[config.mk]
export PLATFORM = asap7
export DESIGN_NAME = qos_multicanal
export DESIGN_NICKNAME = d
export VERILOG_FILES = /design/src/rtl/qos_multicanal.sv
export SDC_FILE = /design/constraint.sdc
export NUM_CORES = 1
export LEC_CHECK = 0
export BUFFER_PORTS_ARGS = -buffer_cell BUFx2_ASAP7_75t_R
export CAP_MARGIN = 10
export CORE_ASPECT_RATIO = 1.5
export CORE_MARGIN = 1.5
export CORE_UTILIZATION = 45
export CORNER = WC
export CTS_CLUSTER_DIAMETER = 5
export CTS_CLUSTER_SIZE = 28
export DETAILED_ROUTE_END_ITERATION = 7
export PLACE_DENSITY = 0.79
export SLEW_MARGIN = 30
export SYNTH_ARGS = -nofsm -noshare
export SYNTH_HDL_FRONTEND = slang
export SYNTH_SLANG_ARGS = --single-unit
[constraint.sdc]
# times in ps, capacitances in fF
create_clock -name clk -period 560 [get_ports clk]
set_input_delay 168 -clock clk [delete_from_list [all_inputs] [get_ports clk]]
set_output_delay 168 -clock clk [all_outputs]
set_load 5 [all_outputs]
[src/rtl/qos_multicanal.sv]
// qos_multicanal: flow-control (QoS) controller for N virtual-channel FIFOs
// plus one main FIFO. Drives per-channel pause/resume requests with
// hysteresis, runs a per-channel starvation watchdog and latches the
// cause and the offending FIFOs when it enters the error state.
module qos_multicanal #(
  parameter int N_CANALES = 4,
  parameter int PAUSA_MAX = 255
) (
  input  logic                 clk,
  input  logic                 rst,
  input  logic                 enb,
  input  logic                 iniciar_in,
  input  logic [N_CANALES:0]   almost_empty_in,
  input  logic [N_CANALES:0]   almost_full_in,
  input  logic [N_CANALES:0]   full_in,
  input  logic [N_CANALES:0]   empty_in,
  output logic [2:0]           estado_out,
  output logic                 error_out,
  output logic                 idle_out,
  output logic [N_CANALES-1:0] pausa_out,
  output logic [N_CANALES-1:0] continuar_out,
  output logic [1:0]           err_causa_out,
  output logic [N_CANALES:0]   err_canal_out
);

  // Counter is at least one bit wide so PAUSA_MAX=0 (watchdog off) still elaborates.
  localparam int CW = (PAUSA_MAX > 0) ? $clog2(PAUSA_MAX + 1) : 1;
  localparam logic [CW-1:0] WD_MAX  = CW'(PAUSA_MAX);
  localparam logic [CW-1:0] WD_LAST = (PAUSA_MAX > 0) ? CW'(PAUSA_MAX - 1) : CW'(0);

  typedef enum logic [2:0] {
    ST_RESET  = 3'd0,
    ST_INIT   = 3'd1,
    ST_IDLE   = 3'd2,
    ST_ACTIVE = 3'd3,
    ST_ERROR  = 3'd4
  } estado_t;

  estado_t                state_q, state_d;
  logic [N_CANALES-1:0]   pausa_q, pausa_d;
  logic [N_CANALES-1:0]   cont_q, cont_d;
  logic [1:0]             causa_q, causa_d;
  logic [N_CANALES:0]     canal_q, canal_d;
  logic [CW-1:0]          cnt_q [N_CANALES];
  logic [CW-1:0]          cnt_d [N_CANALES];

  logic                   anyFull;
  logic                   enServicio;
  logic                   errEvent;
  logic [N_CANALES-1:0]   wdFire;

  // Watchdog detection and FSM next-state; errors outrank re-init requests.
  always_comb begin
    anyFull    = |full_in;
    enServicio = (state_q == ST_IDLE) || (state_q == ST_ACTIVE);
    wdFire     = '0;
    for (int i = 0; i < N_CANALES; i++) begin
      wdFire[i] = (PAUSA_MAX != 0) && enServicio && pausa_q[i] && (cnt_q[i] == WD_LAST);
    end
    errEvent = anyFull || (|wdFire);
    state_d  = state_q;
    case (state_q)
      ST_RESET: state_d = ST_INIT;
      ST_INIT: begin
        if (errEvent)         state_d = ST_ERROR;
        else if (!iniciar_in) state_d = ST_IDLE;
      end
      ST_IDLE: begin
        if (errEvent)         state_d = ST_ERROR;
        else if (iniciar_in)  state_d = ST_INIT;
        else if (!(&empty_in)) state_d = ST_ACTIVE;
      end
      ST_ACTIVE: begin
        if (errEvent)         state_d = ST_ERROR;
        else if (iniciar_in)  state_d = ST_INIT;
        else if (&empty_in)   state_d = ST_IDLE;
      end
      ST_ERROR: begin
        if (iniciar_in && !anyFull) state_d = ST_INIT;
      end
      default: state_d = ST_RESET;
    endcase
  end

  // Pause flags, resume pulses, watchdog counters and error capture for the next cycle.
  always_comb begin
    pausa_d = pausa_q;
    cont_d  = cont_q;
    causa_d = causa_q;
    canal_d = canal_q;
    cnt_d   = cnt_q;
    if ((state_d == ST_RESET) || (state_d == ST_INIT)) begin
      pausa_d = '0;
      cont_d  = '0;
      causa_d = 2'd0;
      canal_d = '0;
      for (int i = 0; i < N_CANALES; i++) begin
        cnt_d[i] = '0;
      end
    end else if (state_d == ST_ERROR) begin
      pausa_d = '1;
      cont_d  = '0;
      if (state_q != ST_ERROR) begin
        if (anyFull) begin
          causa_d = 2'd1;
          canal_d = full_in;
        end else begin
          causa_d = 2'd2;
          canal_d = {1'b0, wdFire};
        end
      end
    end else if (enServicio) begin
      for (int i = 0; i < N_CANALES; i++) begin
        if (almost_full_in[i] || almost_full_in[N_CANALES]) begin
          pausa_d[i] = 1'b1;
        end else if (almost_empty_in[i] && !almost_full_in[N_CANALES]) begin
          pausa_d[i] = 1'b0;
        end
        cont_d[i] = pausa_q[i] && !pausa_d[i];
        if (!pausa_q[i]) begin
          cnt_d[i] = '0;
        end else if (cnt_q[i] != WD_MAX) begin
          cnt_d[i] = cnt_q[i] + CW'(1);
        end
      end
    end
  end

  // State register: reset clears everything, enb=0 freezes everything.
  always_ff @(posedge clk) begin
    if (rst) begin
      state_q <= ST_RESET;
      pausa_q <= '0;
      cont_q  <= '0;
      causa_q <= 2'd0;
      canal_q <= '0;
      for (int i = 0; i < N_CANALES; i++) begin
        cnt_q[i] <= '0;
      end
    end else if (enb) begin
      state_q <= state_d;
      pausa_q <= pausa_d;
      cont_q  <= cont_d;
      causa_q <= causa_d;
      canal_q <= canal_d;
      cnt_q   <= cnt_d;
    end
  end

  assign estado_out    = state_q;
  assign error_out     = (state_q == ST_ERROR);
  assign idle_out      = (state_q == ST_IDLE);
  assign pausa_out     = pausa_q;
  assign continuar_out = cont_q;
  assign err_causa_out = causa_q;
  assign err_canal_out = canal_q;

endmodule
==> flow_summary.html <==
<table>
<tr><th>Metric</th><th>Value</th></tr>
<tr><th colspan="2">Status</th></tr>
<tr><td>Result of the run</td><td>finished with violations</td></tr>
<tr><td>Failing checks</td><td>setup timing</td></tr>
<tr><th colspan="2">Route</th></tr>
<tr><td>Number of DRC markers after the initial detailed-route iteration</td><td>90</td></tr>
<tr><td>M2 routed wirelength after detailed routing</td><td>363 µm</td></tr>
<tr><td>Wire length on M4</td><td>~110 µm</td></tr>
<tr><td>Detailed Route WL</td><td>1191 µm</td></tr>
<tr><td>Antenna Nets Post-Route</td><td>0</td></tr>
<tr><td>Drt via density</td><td>around 7</td></tr>
<tr><td>Via count</td><td>~4300</td></tr>
<tr><td>Post-detailed-route wirelength per cell</td><td>between 1.5 and 2 µm</td></tr>
<tr><td>DRC violation count after routing</td><td>0</td></tr>
<tr><td>Total M3 wirelength after detailed routing</td><td>roughly 680 µm</td></tr>
<tr><td>Detailed Routing Iterations Pass 1</td><td>4</td></tr>
<tr><th colspan="2">Power</th></tr>
<tr><td>Power per cell area</td><td>approximately 3100 nW/µm²</td></tr>
<tr><td>Proportion of total power due to net switching</td><td>~30%</td></tr>
<tr><td>Cell internal power dissipation</td><td>between 0.0001 and 0.00015 W</td></tr>
<tr><td>Worst ir drop on vdd</td><td>roughly 0.0013 V</td></tr>
<tr><td>Clock share of power</td><td>25.6%</td></tr>
<tr><td>Gate power share</td><td>slightly below 30%</td></tr>
<tr><td>Sequential group share of total power</td><td>45.2%</td></tr>
<tr><td>Overall power</td><td>roughly 0.00019 W</td></tr>
<tr><td>Net switching power figure</td><td>a little under 0.00006 W</td></tr>
<tr><td>Reported leakage power</td><td>roughly 840 nW</td></tr>
<tr><th colspan="2">Logic synthesis</th></tr>
<tr><td>Main synth FF type</td><td>DFFHQNx1_ASAP7_75t_R</td></tr>
<tr><td>#FFs+latches synth</td><td>50</td></tr>
<tr><td>Share of async-settable or async-resettable flops after synthesis</td><td>0%</td></tr>
<tr><td>Synth area leader</td><td>DFFHQNx1_ASAP7_75t_R</td></tr>
<tr><td>Fraction of post-synthesis cell area in the top cell type by area</td><td>between 30% and 40%</td></tr>
<tr><td>Most used standard cells in the synthesized netlist</td><td>51 x INVx1_ASAP7_75t_R, 50 x DFFHQNx1_ASAP7_75t_R, 36 x OA21x2_ASAP7_75t_R, 30 x AO21x1_ASAP7_75t_R</td></tr>
<tr><td>Synthesized net count</td><td>433</td></tr>
<tr><td>Average instance area after synthesis</td><td>0.1185 µm²</td></tr>
<tr><td>Most instantiated library cell after synthesis</td><td>INVx1_ASAP7_75t_R</td></tr>
<tr><td>Cell count after synthesis</td><td>409</td></tr>
<tr><td>Count of yosys warnings during synthesis</td><td>1</td></tr>
<tr><td>Synthesized area</td><td>roughly 48 µm²</td></tr>
<tr><td>Seq/Total Area, Yosys</td><td>a little under a third</td></tr>
<tr><td>Number of different library cells in the post-synthesis netlist</td><td>34</td></tr>
<tr><td>Cells taking the most area after synthesis</td><td>DFFHQNx1_ASAP7_75t_R 30%, OA21x2_ASAP7_75t_R 7.6%, OA211x2_ASAP7_75t_R 5.5%, AO21x1_ASAP7_75t_R 5.4%, NOR2x1_ASAP7_75t_R 5.1%</td></tr>
<tr><th colspan="2">Setup path</th></tr>
<tr><td>Logic depth of the worst register-to-register path</td><td>9</td></tr>
<tr><td>Startpoint types</td><td>flip-flop</td></tr>
<tr><td>Endpoint kind of the worst setup timing path</td><td>flip-flop</td></tr>
<tr><td>Delay of the slowest cell on the worst path</td><td>88 ps</td></tr>
<tr><td>Arrival @ worst endpoint</td><td>~630 ps</td></tr>
<tr><td>CP required</td><td>626 ps</td></tr>
<tr><td>Critical path class</td><td>reg -&gt; reg</td></tr>
<tr><td>Reg-to-Reg End</td><td>cnt_q[30]</td></tr>
<tr><td>Cell with the largest stage delay on the worst path</td><td>DFFHQNx1_ASAP7_75t_R</td></tr>
<tr><td>Critical path cell sequence</td><td>OR4x1, OR5x1, OA222x2, BUFx6f, NAND3x2, AO221x2, BUFx12f, AO21x1, AO21x1</td></tr>
<tr><td>Reg2reg setup slack</td><td>-0.1 ps</td></tr>
<tr><td>Most Frequent Cell on Critical Path</td><td>AO21x1_ASAP7_75t_R</td></tr>
<tr><td>Startpoint of the worst register-to-register path</td><td>cnt_q[19]</td></tr>
<tr><td>CP Max Fanout</td><td>7</td></tr>
<tr><th colspan="2">Die</th></tr>
<tr><td>Site Rows</td><td>46</td></tr>
<tr><td>Die X</td><td>11.47 µm</td></tr>
<tr><td>Top-level port count</td><td>44</td></tr>
<tr><td>Core region area</td><td>around 100 µm²</td></tr>
<tr><td>Area enclosed by the die boundary</td><td>between 150 and 200 µm²</td></tr>
<tr><td>Initial Utilization</td><td>about 46%</td></tr>
<tr><td>Vertical extent of the die</td><td>between 15 and 20 µm</td></tr>
<tr><th colspan="2">Timing</th></tr>
<tr><td>Post-route clock period utilization</td><td>100.0%</td></tr>
<tr><td>Post-layout min period</td><td>around 560 ps</td></tr>
<tr><td>Setup Total Neg Slack</td><td>-0.1066 ps</td></tr>
<tr><td>Final setup slack of the worst path</td><td>-0.1066 ps</td></tr>
<tr><td>Final Skew</td><td>approximately 5.5 ps</td></tr>
<tr><td>Setup repair after global routing missed its margin</td><td>true</td></tr>
<tr><td>Final-report max-slew violation count</td><td>0</td></tr>
<tr><td>Actual transition at the worst max-transition pin</td><td>~120 ps</td></tr>
<tr><td>Number of hold-slack violations in the final timing report</td><td>0</td></tr>
<tr><td>Max Fclk</td><td>1785 MHz</td></tr>
<tr><td>Count of final setup violators</td><td>1</td></tr>
<tr><td>Max transition margin</td><td>between 60% and 70%</td></tr>
<tr><th colspan="2">Global routing</th></tr>
<tr><td>Grt total ovfl</td><td>0</td></tr>
<tr><td>Global-route wire length before repair</td><td>about 1900 µm</td></tr>
<tr><td>Total Routing Usage GR</td><td>7.719%</td></tr>
<tr><td>Number of global-route vias before repair</td><td>between 4000 and 5000</td></tr>
<tr><td>Largest net degree at the start of global routing</td><td>29</td></tr>
<tr><th colspan="2">Clock network</th></tr>
<tr><td>Clock net sink count</td><td>50</td></tr>
<tr><td>Maximum buffer depth of the clock tree</td><td>2</td></tr>
<tr><td>Master cell of the clock root buffer</td><td>BUFx4_ASAP7_75t_R</td></tr>
<tr><td>Clock transition time at the flip-flop clock pins of the worst setup and hold paths</td><td>~43 ps</td></tr>
<tr><td>Number of buffers added by the clock tree synthesis step</td><td>5</td></tr>
<tr><td>Hold-fix buffers, CTS</td><td>0</td></tr>
<tr><td>H-tree lvl count</td><td>2</td></tr>
<tr><td>Worst skew pair latency</td><td>86 ps</td></tr>
<tr><td>TritonCTS clock tree</td><td>done</td></tr>
<tr><th colspan="2">Placed design</th></tr>
<tr><td>RePlAce Congestion</td><td>0.5492</td></tr>
<tr><td>I/O Buffers</td><td>42</td></tr>
<tr><td>Sum of net half-perimeters after detailed placement</td><td>approximately 890 µm</td></tr>
<tr><th colspan="2">Worst hold path</th></tr>
<tr><td>Cell depth of the worst min-delay path</td><td>2</td></tr>
<tr><td>Worst hold path class</td><td>in -&gt; reg</td></tr>
<tr><td>Startpoint of the most critical hold path</td><td>enb</td></tr>
<tr><td>Hold Path Sink</td><td>estado_out[2]</td></tr>
<tr><th colspan="2">Finish</th></tr>
<tr><td>Layout cell share with drive strength beyond 1</td><td>a little under half</td></tr>
<tr><td>Number of nets in the final layout</td><td>549</td></tr>
<tr><td>Area delta synth-&gt;final</td><td>27.35%</td></tr>
<tr><td>Antenna diode count</td><td>0</td></tr>
<tr><th colspan="2">Run</th></tr>
<tr><td>Number of maximum-capacitance constraint violations</td><td>0</td></tr>
</table>
[state kept, by name (all words and copies together), names as in the netlist]
register and count:
cnt_q 32, continuar_out 4, err_canal_out 5, err_causa_out 2, estado_out 3, pausa_out 4
[per-stage QoR]
stage | hold slack (ps) | cells | utilization [%] | instance area [µm²] | worst slack [ps]
2_1_floorplan | 91.13 | 409 | - | 48.90 | -36.23
3_3_place_gp | 110.1 | 591 | 55.71 | 58.29 | -47.99
3_5_place_dp | 112.7 | 593 | 55.99 | 58.58 | -48.84
4_1_cts | 98.30 | 606 | 57.51 | 60.17 | -0.06795
5_1_grt | 98.20 | 618 | 58.99 | 61.72 | -12.05
6_report | 101.7 | 618 | 58.99 | 61.72 | -0.1066
[what timing repair did]
action | 4_1_cts | 5_1_grt
pin swaps | 5 | 14
cloned | 0 | 3
resized for setup | 6 | 21
setup buffers | 5 | 9
setup endpoints to repair | 31 | 37
[routing by layer]
layer	vias to the layer above	part of all wire (%)	track usage, %
M7	-	0	0
M6	0	0	0
M5	0	3.3	2.215
M4	43	8.8	2.204
M3	250	57	18.82
M2	2329	30	13.52
M1	1686	-	-
[cell type report]
class	instances	area [µm²]
Tap cell	92	2.683
Fill cell	501	42.91
Sequential cell	50	14.58
Inverter	53	2.362
Clock buffer	8	0.9040
Timing Repair Buffer	144	12.17
Multi-Input combinational cell	271	29.01
[power groups by stage]
stage	Clock, W	Combinational, W	Sequential (W)
floorplan	0	0.0000340	0.0000914
global placement	0	0.0000494	0.0000908
detailed placement	0	0.0000501	0.0000909
CTS	0.0000493	0.0000521	0.0000873
global route	0.0000517	0.0000585	0.0000873
finish	0.0000495	0.0000564	0.0000872
[cell families after synthesis]
logic type / Yosys count / synth area share (%)
AO/OA/AOI/OAI: 132 / 31.05
AND/OR/NAND/NOR: 136 / 27.47
XOR/XNOR: 2 / 0.6619
buffers and inverters: 89 / 10.74
flip-flops: 50 / 30.08
[critical path: cells and delay by family (launching register included)]
kind            cells  cell delay (ps)
compound gates      4              209
flops               1               88
buf+inv             2               70
simple gates        3              168
[cell usage in the layout, fill, tap and decap left out, types with 12 or more instances in the layout]
cell	instances
OR2x2_ASAP7_75t_R	12
BUFx2_ASAP7_75t_R	114
BUFx6f_ASAP7_75t_R	17
NOR2x1_ASAP7_75t_R	28
DFFHQNx1_ASAP7_75t_R	50
AO21x1_ASAP7_75t_R	28
OA211x2_ASAP7_75t_R	23
AND4x1_ASAP7_75t_R	13
OA21x2_ASAP7_75t_R	37
INVx1_ASAP7_75t_R	50
OR3x1_ASAP7_75t_R	20
[worst max-delay path by stage]
stage                     from  cells past startpoint               end  slack, ps
floorplan           full_in[3]                      9          cnt_q[5]        -36
global placement    full_in[3]                     10          cnt_q[1]        -48
detailed placement  full_in[3]                     10          cnt_q[1]        -49
CTS                  cnt_q[22]                      9  err_causa_out[1]      -0.07
global route         cnt_q[19]                      9         cnt_q[30]        -12
finish               cnt_q[19]                      9         cnt_q[30]       -0.1
(Power assumes the default switching activity.)
